--- src/rtl/core_pkg.sv ---
// rtl/core_pkg.sv - core-wide widths shared by the pipeline stages
package core_pkg;

  localparam int XLEN       = 32;
  localparam int REG_ADDR_W = 5;
  localparam int ALU_OP_W   = 4;

endpackage

--- src/rtl/id2exe_pkg.sv ---
// rtl/id2exe_pkg.sv - ID->EXE payload and pipeline-register state types
package id2exe_pkg;
  import core_pkg::*;

  typedef struct packed {
    logic [XLEN-1:0]       pc;
    logic [XLEN-1:0]       rs1_data;
    logic [XLEN-1:0]       rs2_data;
    logic [XLEN-1:0]       imm;
    logic [REG_ADDR_W-1:0] rd;
    logic [ALU_OP_W-1:0]   alu_op;
    logic                  rd_we;
  } id2exe_t;

  typedef enum logic [1:0] {
    EMPTY = 2'd0,
    FULL  = 2'd1,
    SKID  = 2'd2
  } id2exe_state_e;

endpackage

--- src/rtl/sat_counter.sv ---
// rtl/sat_counter.sv - saturating up-counter with enable and synchronous reset
module sat_counter #(
  parameter int WIDTH = 32
) (
  input  logic             clk,
  input  logic             rst,
  input  logic             inc_en,
  output logic [WIDTH-1:0] count
);

  // Count enabled cycles, holding at all-ones instead of wrapping
  always_ff @(posedge clk) begin
    if (rst) begin
      count <= '0;
    end else if (inc_en && (count != '1)) begin
      count <= count + WIDTH'(1);
    end
  end

endmodule

--- src/rtl/id2exe_pipe.sv ---
// rtl/id2exe_pipe.sv - ID->EXE pipeline register with flush and stall counter; ID2EXE_SKID_EN selects the skid-buffer build
module id2exe_pipe
  import id2exe_pkg::*;
#(
  parameter int PERF_CNT_WIDTH = 32
) (
  input  logic                      clk,
  input  logic                      rst,
  input  logic                      id_valid_i,
  output logic                      id_ready_o,
  input  id2exe_t                   id_payload_i,
  output logic                      exe_valid_o,
  input  logic                      exe_ready_i,
  output id2exe_t                   exe_payload_o,
  input  logic                      flush_i,
  output logic [PERF_CNT_WIDTH-1:0] stall_cnt_o
);

  id2exe_state_e state;
  id2exe_t       main_q;
  logic          in_xfer;
  logic          out_xfer;

  assign exe_valid_o   = (state != EMPTY);
  assign exe_payload_o = main_q;
  assign in_xfer       = id_valid_i & id_ready_o;
  assign out_xfer      = exe_valid_o & exe_ready_i;

`ifdef ID2EXE_SKID_EN
  id2exe_t skid_q;
  logic    ready_q;

  assign id_ready_o = ready_q;

  // Handshake FSM: main register feeds EXE, skid absorbs the one input taken while EXE stalls
  always_ff @(posedge clk) begin
    if (rst) begin
      state   <= EMPTY;
      main_q  <= '0;
      ready_q <= 1'b1;
    end else if (flush_i) begin
      state   <= EMPTY;
      ready_q <= 1'b1;
    end else begin
      case (state)
        EMPTY: begin
          if (in_xfer) begin
            main_q <= id_payload_i;
            state  <= FULL;
          end
        end
        FULL: begin
          if (in_xfer && out_xfer) begin
            main_q <= id_payload_i;
          end else if (in_xfer) begin
            state   <= SKID;
            ready_q <= 1'b0;
          end else if (out_xfer) begin
            state <= EMPTY;
          end
        end
        SKID: begin
          if (out_xfer) begin
            main_q  <= skid_q;
            state   <= FULL;
            ready_q <= 1'b1;
          end
        end
        default: begin
          state   <= EMPTY;
          ready_q <= 1'b1;
        end
      endcase
    end
  end

  // Skid capture; only consumed after a FULL->SKID move, so unconditional loading in FULL is harmless
  always_ff @(posedge clk) begin
    if (state == FULL && in_xfer) begin
      skid_q <= id_payload_i;
    end
  end
`else
  assign id_ready_o = ~exe_valid_o | exe_ready_i;

  // Single-register pipe: a new input replaces main whenever EXE drains it or it is empty
  always_ff @(posedge clk) begin
    if (rst) begin
      state  <= EMPTY;
      main_q <= '0;
    end else if (flush_i) begin
      state <= EMPTY;
    end else if (in_xfer) begin
      main_q <= id_payload_i;
      state  <= FULL;
    end else if (out_xfer) begin
      state <= EMPTY;
    end
  end
`endif

  sat_counter #(
    .WIDTH(PERF_CNT_WIDTH)
  ) u_stall_cnt (
    .clk   (clk),
    .rst   (rst),
    .inc_en(exe_valid_o & ~exe_ready_i),
    .count (stall_cnt_o)
  );

endmodule

--- config.mk ---
export PLATFORM = asap7
export DESIGN_NAME = id2exe_pipe
export DESIGN_NICKNAME = d
export VERILOG_FILES = /design/src/rtl/core_pkg.sv /design/src/rtl/id2exe_pkg.sv /design/src/rtl/sat_counter.sv /design/src/rtl/id2exe_pipe.sv
export SDC_FILE = /design/constraint.sdc
export NUM_CORES = 1
export LEC_CHECK = 0
export BUFFER_PORTS_ARGS = -buffer_cell BUFx2_ASAP7_75t_R
export CAP_MARGIN = 20
export CORE_AREA = 1 1 16.5 16.7
export CORNER = TC
export CTS_CLUSTER_DIAMETER = 50
export CTS_CLUSTER_SIZE = 40
export DETAILED_ROUTE_END_ITERATION = 6
export DIE_AREA = 0 0 17.5 17.7
export PLACE_DENSITY = 0.82
export RECOVER_POWER = 50
export SKIP_LAST_GASP = 1
export SLEW_MARGIN = 5
export SYNTH_ARGS = -nofsm -noshare
export SYNTH_HDL_FRONTEND = slang
export SYNTH_SLANG_ARGS = --single-unit
--- constraint.sdc ---
# times in ps, capacitances in fF
create_clock -name clk -period 850 [get_ports clk]
set_input_delay 0 -clock clk [delete_from_list [all_inputs] [get_ports clk]]
set_output_delay 0 -clock clk [all_outputs]
set_load 2 [all_outputs]
# Word-level counts from Yosys, hierarchy flattened
# Cells that the tools add are included.
# totals
output_inout_bits,172
register_bits,171
elab_cells,24
in_bits,143
# classes
n_bitwise,7
n_eq_ne,1
n_mux,2
add_sub_neg,1
n_reduce_logical,4
# op_table
cell,count
$add 32x1->32 const B,1
$ne 32x32->1 const B,1
$and 1x1->1,3
$not 1->1,3
$mux 1,2
$reduce_and 2->1,1
$reduce_bool 2->1,1
$reduce_or 2->1,1
$logic_and 1x1->1,1
$or 1x1->1,1

# Depth between registers and ports, before layout
# Gate-level depths: netlist (run 1).
# depth
word_depth,4
mapped_depth,7
depth_no_buf,6

# Hierarchy
# Synthesis (run 1) repeated with hierarchy kept, for this count alone.
# unflattened
cells_unflattened,837
hier_area_um2,109.219
# modules_own_cells
module,n_inst,cells_each,area_each_um2
id2exe_pipe,1,639,84.200
sat_counter,1,198,25.019

# Least setup slack after synthesis (run 1)
# Ideal clock, no wire load.
# synth_path
kind,register -> register
start,register u_stall_cnt.count[0]
end,register u_stall_cnt.count[17]
setup_time_ps,6.8
synth_period_minus_slack_ps,297.3
arrival_time_ps,290.5
setup_slack_ps,552.7
required_time_ps,843.2
n_path_buf,1
stages_incl_launch_ff,7
cell_sequence,DFFHQNx1 > OR5x1 > BUFx6f > OR2x6 > OR3x1 > OR5x1 > OA211x2
# synth_between
elab_chain_cells,2
word_cells_on_any_way,3
classes_between,add/sub (1); eq/ne (1); reduce/logical (1)
# synth_lines
item,line,rtl
"start, declared",sat_counter.sv:8,output logic [WIDTH-1:0] count
"start signal, assigned",sat_counter.sv:16,count <= count + WIDTH'(1);
"parallel branches: the longest is 2 deep, another holds $add 32x1->32",n/a,
# Parallel ways; which one is timed is not known.
# A chain may end at the register's enable or synchronous reset.

# Worst setup path after layout (run 1)
# layout_path
start,register state[0]
end,register main_q (netlist bit exe_payload_o[91])
# layout_between
elab_chain_cells,4
# layout_lines
item,line,rtl
"start, declared",id2exe_pipe.sv:19,id2exe_state_e state;
"start signal, assigned",id2exe_pipe.sv:89,state <= EMPTY;
"start signal, assigned",id2exe_pipe.sv:92,state <= EMPTY;
"start signal, assigned",id2exe_pipe.sv:95,state <= FULL;
$not 1->1,id2exe_pipe.sv:84,assign id_ready_o = ~exe_valid_o | exe_ready_i;
$or 1x1->1,id2exe_pipe.sv:84,
$and 1x1->1,id2exe_pipe.sv:26,assign in_xfer = id_valid_i & id_ready_o;
$reduce_and 2->1 (no line),n/a,
"end signal, assigned",id2exe_pipe.sv:94,main_q <= id_payload_i;
"end, declared",id2exe_pipe.sv:20,id2exe_t main_q;
# No other way between the ends.

==> run summary, run 1 <==
Final setup viols -> 0
hold crit path type -> primary input to flip-flop
Place WS -> 466 ps
Core Area -> 238 um2
post-route minimum period -> 419 ps
Hold Slack -> -2.85 ps
Post-CTS Hold Buffers -> 246
total iterations of the first detailed-routing run -> 4
FF-to-FF Start -> state[0]$_SDFFE_PP0P_
Synth area leader -> DFFHQNx1
GR Util All Layers -> 0.107
Finished Layout Cells -> 1770
register area share after synthesis -> 0.473
relative slew slack -> 0.238
reg-to-reg endpoint -> exe_payload_o[91]$_SDFFE_PP0P_
detailed-route wire length per cell -> 2.17 um
routed length on M4 -> 463 um
setup TNS -> 0 ps
RSZ-0062 raised after global routing -> false
Worst Path Required -> 921 ps
Port Buffers -> 314
Static Leakage -> 161 nW
area grow syn2layout -> 65.3%
total power -> 0.640 mW
Mapped Avg Cell Area -> 0.128 um2
postcts setup bufs -> 0
Reg2Reg Setup Slack -> 431 ps
Synth area leaders -> DFFHQNx1, OA211x2, NAND2x1
Filler cells -> 798
Row Count -> 57
fin util -> 0.733
# Max-Cap Violations -> 0
CTS tree -> built
IO Count -> 315
cell count after synthesis -> 822
multi-input logic area -> 43.1 um2
1st-iter DRT viols -> 249
CTS H-tree lvls -> 4
worst clock skew -> 7.51 ps
CTS max path bufs -> 2
CP max FO -> 104
fraction of layout cells with a size suffix above 1 -> 0.637
Crit Path Category -> flip-flop to flip-flop
Hold Path End -> exe_payload_o[23]$_SDFFE_PP0P_
Final Cycle Share -> 0.493
Worst-Skew Late Latency -> 85 ps
worst setup margin -> 431 ps
Starting Density -> 0.444
hpwl dp -> 1820 um
vias in the first global route -> 9135
most frequent cells in the layout -> BUFx2, INVx1, DFFHQNx1
Max Slew Vio Count -> 0
synth unique cells -> 30
Register Area -> 49.9 um2
pwr dens -> 3670 mW/mm2
f_max -> 2.39 GHz
Synth warnings -> 1
first-pass GRT wire length -> 4380 um
worst-margin pin slew -> 244 ps
nets -> 1787
Root Buffer -> BUFx4
gr ovfl total -> 0
ANT nets after route -> 0
M2 WL -> 1160 um
final hold violation count -> 5
Hold Crit Depth -> 5
startpoint types -> flip-flop
Worst-path clk slew -> 19 ps
die width -> 17.5 um
violated checks -> hold timing
Post-Route WL -> 3850 um
worst r2r path cells -> 6
Placed Area -> 128 um2
CP arrival -> 490 ps
CTS buffer count -> 17
commonest non-fill, non-tap cell in the layout -> BUFx2
CP Capture Type -> flip-flop
Die Y -> 17.7 um
Cell Area, Synth -> 105 um2
GPL Wtd Cong -> 0.543
die area -> 310 um2
post-cts resize count -> 0
Hold Crit Start -> id_payload_i[23]
placed cell count -> 1197
post-synth top area share -> 0.473
Mapped Nets -> 965
via count -> 11.5k
status -> complete, but fails checks
Antenna Cells -> 0
VDD IR-drop max -> 1.94 mV
Sink Count -> 171
via/cell ratio -> 6.48
pin count of the biggest net entering global routing -> 105
residual DRC count -> 0
M3 WL -> 2020 um
fin area -> 174 um2
Synth Register Bits -> 171
-- worst max-delay path, stage by stage (launching register included) --
cell	delay, ps
DFFHQNx1	59
NOR2x1	28
OR3x1	93
BUFx10	73
NAND2x1	38
OA211x2	34
BUFx2	19
-- how the worst max path moves through the flow --
stage,endpoint,start,cells past startpoint,slack [ps]
3_3_place_gp,u_stall_cnt.count[17]$_SDFFE_PP0P_,u_stall_cnt.count[0]$_SDFFE_PP0P_,5,471
6_report,exe_payload_o[91]$_SDFFE_PP0P_,state[0]$_SDFFE_PP0P_,6,431
2_1_floorplan,u_stall_cnt.count[17]$_SDFFE_PP0P_,u_stall_cnt.count[0]$_SDFFE_PP0P_,6,553
4_1_cts,u_stall_cnt.count[17]$_SDFFE_PP0P_,u_stall_cnt.count[0]$_SDFFE_PP0P_,5,460
5_1_grt,exe_payload_o[30]$_SDFFE_PP0P_,state[0]$_SDFFE_PP0P_,6,438
3_5_place_dp,u_stall_cnt.count[17]$_SDFFE_PP0P_,u_stall_cnt.count[0]$_SDFFE_PP0P_,5,466
-- flip-flops by register name, indices dropped and copies added, names as in the netlist --
register	count
exe_payload_o	138
state	1
u_stall_cnt.count	32
-- cells by family after synthesis --
kind of cell              after synthesis  synth area share
buffers and inverters                 238             0.118
AOI/OAI and AO/OA                     184             0.207
and+or+nand+nor                       228             0.201
DFF                                   171             0.473
xor gates and xnor gates                1           0.00152
-- report_power, final --
part / internal, mW / total (mW) / switching (mW)
registers: 0.255 / 0.266 / 0.0110
logic: 0.0755 / 0.131 / 0.0555
clock network: 0.141 / 0.243 / 0.102
-- Yosys cell counts --
library cell / number
BUFx4f: 1
INVx1: 180
OR4x1: 15
BUFx3: 1
AND2x2: 2
XNOR2x2: 1
NOR3x2: 1
OR2x6: 1
OAI21x1: 3
BUFx6f: 4
NOR2x1: 8
OR2x2: 3
OR4x2: 1
OR3x1: 20
AOI211x1: 7
OA211x2: 143
OA221x2: 1
INVx2: 1
OR5x1: 8
AO21x1: 14
OA31x2: 3
AND5x1: 2
AOI21x1: 7
NAND2x1: 146
AND3x1: 14
NOR3x1: 5
OA21x2: 6
BUFx2: 51
AND4x1: 2
DFFHQNx1: 171
-- layer usage --
metal / up-vias / share of wire / GRT usage
M1: 4326 / - / -
M2: 5938 / 0.30 / 0.229
M3: 989 / 0.52 / 0.216
M4: 215 / 0.12 / 0.0387
M5: 4 / 0.051 / 0.0374
M6: 4 / 0.00026 / 0
M7: - / 0.0016 / 0
-- area by class of cell --
type / instances / area share
inverter: 181 / 0.0457
clock buffer: 22 / 0.0305
clock inverter: 9 / 0.0101
multi-input combinational: 413 / 0.247
timing repair buffer: 860 / 0.361
tap: 114 / 0.0191
sequential: 171 / 0.286
(Power assumes the default switching activity.)
==> run 2: changes to the inputs <==
--- a/config.mk
+++ b/config.mk
@@ -5,15 +5,16 @@
 export SDC_FILE = /design/constraint.sdc
 export NUM_CORES = 1
 export LEC_CHECK = 0
+export ABC_AREA = 1
 export BUFFER_PORTS_ARGS = -buffer_cell BUFx2_ASAP7_75t_R
 export CAP_MARGIN = 20
-export CORE_AREA = 1 1 16.5 16.7
+export CORE_AREA = 1 1 17.2 17.4
 export CORNER = TC
 export CTS_CLUSTER_DIAMETER = 50
 export CTS_CLUSTER_SIZE = 40
 export DETAILED_ROUTE_END_ITERATION = 6
-export DIE_AREA = 0 0 17.5 17.7
-export PLACE_DENSITY = 0.82
+export DIE_AREA = 0 0 18.2 18.4
+export PLACE_DENSITY = 0.85
 export RECOVER_POWER = 50
 export SKIP_LAST_GASP = 1
 export SLEW_MARGIN = 5
==> constraint.sdc (replaced) <==
# times in ps, capacitances in fF
create_clock -name clk -period 350 [get_ports clk]
set_input_delay 0 -clock clk [delete_from_list [all_inputs] [get_ports clk]]
set_output_delay 0 -clock clk [all_outputs]
set_load 2 [all_outputs]
==> run 2 against run 1 <==
  * The flow now finishes without violations
  * Cell area rose by 8.3%
  * Sequential share of layout area down 2.2 points
  * Clock power rose by 120%
  * Sequential power is 140% higher
  * Hold slack better by 14 ps
  * First-iteration DRC count up 44%
  * Total power grew 140%
  * Sequential cell count unchanged
  * Critical path depth unchanged
  * Global-route usage rose by 2.0 points
  * Largest power group unchanged
==> run summary, run 2 <==
Mapped Nets -> 1088
relative slew slack -> 0.408
multi-input logic area -> 54.4 um2
post-synth top area share -> 0.428
die width -> 18.2 um
CP peak stage delay -> 62 ps
Worst-Skew Late Latency -> 87 ps
startpoint types -> flip-flop
Core Area -> 262 um2
Sink Count -> 171
top-count cell post-synth -> NAND2x1
routed length on M4 -> 806 um
gr ovfl total -> 0
CTS tree -> built
post-route minimum period -> 334 ps
Worst Path Required -> 423 ps
Synth area leaders -> DFFHQNx1, NAND2x1, OA211x2
Cell Area, Synth -> 117 um2
CP Capture Type -> flip-flop
Register Area -> 49.9 um2
Crit Path Category -> flip-flop to flip-flop
most frequent cells in the layout -> BUFx2, NAND2x1, INVx1
fraction of layout cells with a size suffix above 1 -> 0.607
Final Cycle Share -> 0.954
cell count after synthesis -> 945
postcts setup bufs -> 0
setup TNS -> 0 ps
Static Leakage -> 171 nW
Largest register FFs -> 138
worst clock skew -> 7.43 ps
1st-iter DRT viols -> 358
CP arrival -> 407 ps
detailed-route wire length per cell -> 2.43 um
Reg2Reg Setup Slack -> 16 ps
critical path's slowest cell -> OR3x1
Mapped Avg Cell Area -> 0.123 um2
area share of and/or/nand/nor cells after synthesis -> 0.262
Filler cells -> 888
CTS max path bufs -> 2
via/cell ratio -> 6.70
compound-cell area share of the yosys netlist -> 0.201
Row Count -> 60
synth unique cells -> 22
Synth warnings -> 1
Worst-path clk slew -> 26 ps
f_max -> 2.99 GHz
M2 WL -> 1340 um
Final setup viols -> 0
worst path buffer plus inverter count -> 2
Post-Route WL -> 4710 um
first-pass GRT wire length -> 5420 um
ys flop type -> DFFHQNx1
commonest non-fill, non-tap cell in the layout -> BUFx2
adder-cell share of the synthesized area -> 0
vias in the first global route -> 10.3k
# Max-Cap Violations -> 0
register area share after synthesis -> 0.428
Root Buffer -> BUFx4
Starting Density -> 0.446
status -> complete, no violations
IO Count -> 315
final hold violation count -> 0
worst-path cell chain -> NOR2x1 > OR3x1 > BUFx6f > NAND2x1 > OA211x2 > BUFx2
pwr dens -> 8070 mW/mm2
CP max FO -> 69
Die Y -> 18.4 um
ANT nets after route -> 0
GR Util All Layers -> 0.127
CTS buffer count -> 17
area grow syn2layout -> 61.9%
via count -> 13.0k
Max Slew Vio Count -> 0
pin count of the biggest net entering global routing -> 112
die area -> 335 um2
XOR/XNOR Fraction of Synth Area -> 0.00275
CTS H-tree lvls -> 4
Synth Register Bits -> 171
VDD IR-drop max -> 4.36 mV
fraction of registers with async set/reset -> 0
residual DRC count -> 0
Antenna Cells -> 0
nets -> 1952
Port Buffers -> 314
Synth area leader -> DFFHQNx1
total iterations of the first detailed-routing run -> 4
hold crit path type -> primary input to flip-flop
worst-margin pin slew -> 189 ps
CP delay by family, top -> simple AND/OR/NAND/NOR gates
RSZ-0062 raised after global routing -> false
M3 WL -> 2280 um
hpwl dp -> 2210 um
main combinational cell family by area after synthesis -> simple AND/OR/NAND/NOR gates
Post-synth top cells -> NAND2x1, INVx1, DFFHQNx1, OA211x2, NOR2x1
total power -> 1.52 mW
GPL Wtd Cong -> 0.554
run 2: changes by cell type in the layout (fill, tap and decap cells not counted), moves of 15 or more:
cell / before / now
NOR2x1: 8 / 77
OAI21x1: 3 / 24
OR3x1: 20 / 2
AOI21x1: 7 / 28
AND2x2: 2 / 18
NAND2x1: 146 / 197
BUFx2: 856 / 886
OR4x1: 15 / 0
run 2: stage by stage:
step	cell area, um2	util	cells	setup WS (ps)	hold WS, ps
final	189	0.722	1941	16.0	10.7
after global routing	189	0.722	1941	8.99	8.10
after CTS	168	0.642	1655	32.7	-55.7
after detailed placement	141	0.540	1347	35.9	28.0
after global placement	141	0.540	1347	41.2	27.8
after floorplan	117	-	945	31.8	7.58
run 2: cells by family (layout without fill, tap and decap cells):
logic type / count (synthesis) / after routing
compound gates: 204 / 204
xor+xnor: 2 / 2
buf+inv: 240 / 1116
simple gates: 328 / 328
flops: 171 / 171
run 2: worst register-to-register path: stages, from the launching register on:
cell and delay, ps:
DFFHQNx1 61, NOR2x1 22, OR3x1 63, BUFx6f 55
NAND2x1 65, OA211x2 34, BUFx2 20
run 2: layout make-up:
type	count	share of cell area
timing repair buffer	901	0.351
clock buffer	18	0.0202
tap	120	0.0185
clock inverter	13	0.0152
sequential	171	0.264
inverter	184	0.0430
multi-input combinational	534	0.288
run 2: worst paths after layout:
kind	startpoint	endpoint	cells past startpoint
max	state[0]$_SDFFE_PP0P_	exe_payload_o[18]$_SDFFE_PP0P_	6
min	id_payload_i[47]	exe_payload_o[47]$_SDFFE_PP0P_	6
max reg2reg	state[0]$_SDFFE_PP0P_	exe_payload_o[18]$_SDFFE_PP0P_	6
min reg2reg	u_stall_cnt.count[2]$_SDFFE_PP0P_	u_stall_cnt.count[2]$_SDFFE_PP0P_	1
run 2: repair_timing:
| action | 4_1_cts | 5_1_grt |
|---|---|---|
| gates resized for setup | 0 | 0 |
| hold buffers | 277 | 286 |
| setup endpoints to repair | 0 | 0 |
| hold endpoints to repair | 158 | 158 |
run 2: report_power, final:
part | internal, mW | switching (mW)
clock | 0.259 | 0.279
sequential | 0.617 | 0.0289
combinational | 0.188 | 0.149
total | 1.06 | 0.457
run 2: routing by layer:
layer,track usage,up-vias,part of all wire
M6,0,0,0
M1,-,4704,-
M2,0.272,6566,0.28
M3,0.255,1456,0.48
M4,0.0531,271,0.17
M5,0.0393,0,0.061
M7,0,-,0
==> run 3: changes to the inputs <==
--- a/config.mk
+++ b/config.mk
@@ -8,13 +8,13 @@
 export ABC_AREA = 1
 export BUFFER_PORTS_ARGS = -buffer_cell BUFx2_ASAP7_75t_R
 export CAP_MARGIN = 20
-export CORE_AREA = 1 1 17.2 17.4
+export CORE_AREA = 1 1 16.9 17.1
 export CORNER = TC
 export CTS_CLUSTER_DIAMETER = 50
 export CTS_CLUSTER_SIZE = 40
 export DETAILED_ROUTE_END_ITERATION = 6
-export DIE_AREA = 0 0 18.2 18.4
-export PLACE_DENSITY = 0.85
+export DIE_AREA = 0 0 17.9 18.1
+export PLACE_DENSITY = 0.87
 export RECOVER_POWER = 50
 export SKIP_LAST_GASP = 1
 export SLEW_MARGIN = 5
==> run 3 against run 2 <==
  * The flow now finishes with violations (setup timing)
  * First-iteration DRC count grew 5.9%
  * Register-to-register slack got worse by 31 ps
  * Fmax down 8.5%
  * Final cell count decreased by 0.31%
==> run summary, run 3 (synthesized netlist as in run 2, its figures left out) <==
first-pass GRT wire length -> 5760 um
residual DRC count -> 0
Post-Route WL -> 5170 um
Port Buffers -> 314
Root Buffer -> BUFx4
pin count of the biggest net entering global routing -> 139
Final setup viols -> 16
1st-iter DRT viols -> 379
setup TNS -> -108 ps
postcts setup bufs -> 0
VDD IR-drop max -> 4.71 mV
Filler cells -> 779
worst-margin pin slew -> 184 ps
fin area -> 189 um2
Place WS -> 28.9 ps
status -> complete, but fails checks
ANT nets after route -> 0
Antenna Cells -> 0
Placed Area -> 141 um2
relative slew slack -> 0.424
Crit Path Category -> flip-flop to flip-flop
final hold violation count -> 0
pwr dens -> 8270 mW/mm2
commonest non-fill, non-tap cell in the layout -> BUFx2
hold crit path type -> primary input to flip-flop
hpwl dp -> 2230 um
violated checks -> setup timing
startpoint types -> flip-flop
most frequent cells in the layout -> BUFx2, NAND2x1, INVx1
CTS max path bufs -> 2
vias in the first global route -> 10.5k
CP max FO -> 97
via count -> 13.4k
multi-input logic area -> 54.4 um2
total iterations of the first detailed-routing run -> 4
# Max-Cap Violations -> 0
IO Count -> 315
die area -> 324 um2
Worst-path clk slew -> 20 ps
GPL Wtd Cong -> 0.559
Die Y -> 18.1 um
CTS H-tree lvls -> 4
via/cell ratio -> 6.92
CP Capture Type -> flip-flop
f_max -> 2.74 GHz
fraction of layout cells with a size suffix above 1 -> 0.606
CP arrival -> 439 ps
Worst-Skew Late Latency -> 87 ps
GR Util All Layers -> 0.142
post-cts resize count -> 0
Max Slew Vio Count -> 0
area grow syn2layout -> 61.9%
worst setup margin -> -15.3 ps
Post-CTS Hold Buffers -> 277
Sink Count -> 171
RSZ-0062 raised after global routing -> false
Core Area -> 252 um2
Largest register FFs -> 138
gr ovfl total -> 0
Row Count -> 59
detailed-route wire length per cell -> 2.67 um
worst clock skew -> 6.63 ps
nets -> 1948
Static Leakage -> 171 nW
Register Area -> 49.9 um2
Final Cycle Share -> 1.04
CTS buffer count -> 17
die width -> 17.9 um
Starting Density -> 0.463
Worst Path Required -> 424 ps
CTS tree -> built
post-route minimum period -> 365 ps
run 3: cell count changes in the layout (fill, tap and decap cells not counted), sizes merged:
cell  delta
INV      -1
BUF      -3
run 3: per-stage QoR:
stage / hold WS [ps] / cells / power, mW / util
2_1_floorplan: 7.58 / 945 / 0.786 / -
3_3_place_gp: 25.4 / 1343 / 0.857 / 0.559
3_5_place_dp: 26.5 / 1343 / 0.860 / 0.559
4_1_cts: -56.3 / 1651 / 1.46 / 0.667
5_1_grt: 0.426 / 1935 / 1.58 / 0.749
6_report: 2.40 / 1935 / 1.56 / 0.749
run 3: critical path, stage by stage (launching register included):
cell,delay (ps)
DFFHQNx1,65
NOR2x1,23
OR3x1,64
BUFx10,54
NAND2x1,39
OA211x2,34
BUFx2,23
run 3: path summary, 6_finish.rpt:
check                           depth (start not counted)                                  to                              start  slack (ps)
worst max-delay path                                    6      exe_payload_o[89]$_SDFFE_PP0P_              state[0]$_SDFFE_PP0P_         -15
worst min-delay path                                    5  u_stall_cnt.count[30]$_SDFFE_PP0P_                                rst           2
worst max register to register                          6      exe_payload_o[89]$_SDFFE_PP0P_              state[0]$_SDFFE_PP0P_         -15
worst min register to register                          1   u_stall_cnt.count[2]$_SDFFE_PP0P_  u_stall_cnt.count[2]$_SDFFE_PP0P_          59
run 3: layer usage:
layer | GRT usage | share of wire | wire, um | vias up
M1 | - | - | - | 4696
M6 | 0 | 0.00077 | 4 | 4
M5 | 0.0462 | 0.081 | 417 | 10
M3 | 0.305 | 0.48 | 2460 | 1709
M2 | 0.281 | 0.27 | 1390 | 6603
M7 | 0 | 0.0015 | 8 | -
M4 | 0.0594 | 0.17 | 892 | 373
run 3: cell type report:
type / instances / area share
tap: 118 / 0.0182
multi-input combinational: 534 / 0.288
sequential: 171 / 0.264
clock inverter: 12 / 0.0147
clock buffer: 19 / 0.0225
timing repair buffer: 897 / 0.349
inverter: 184 / 0.0430
run 3: report_power, final:
group	switching [mW]	leakage (nW)	internal [mW]	total (mW)
registers	0.0307	38.3	0.618	0.648
clock network	0.283	8.65	0.287	0.570
logic	0.155	124	0.188	0.343
total	0.469	171	1.09	1.56
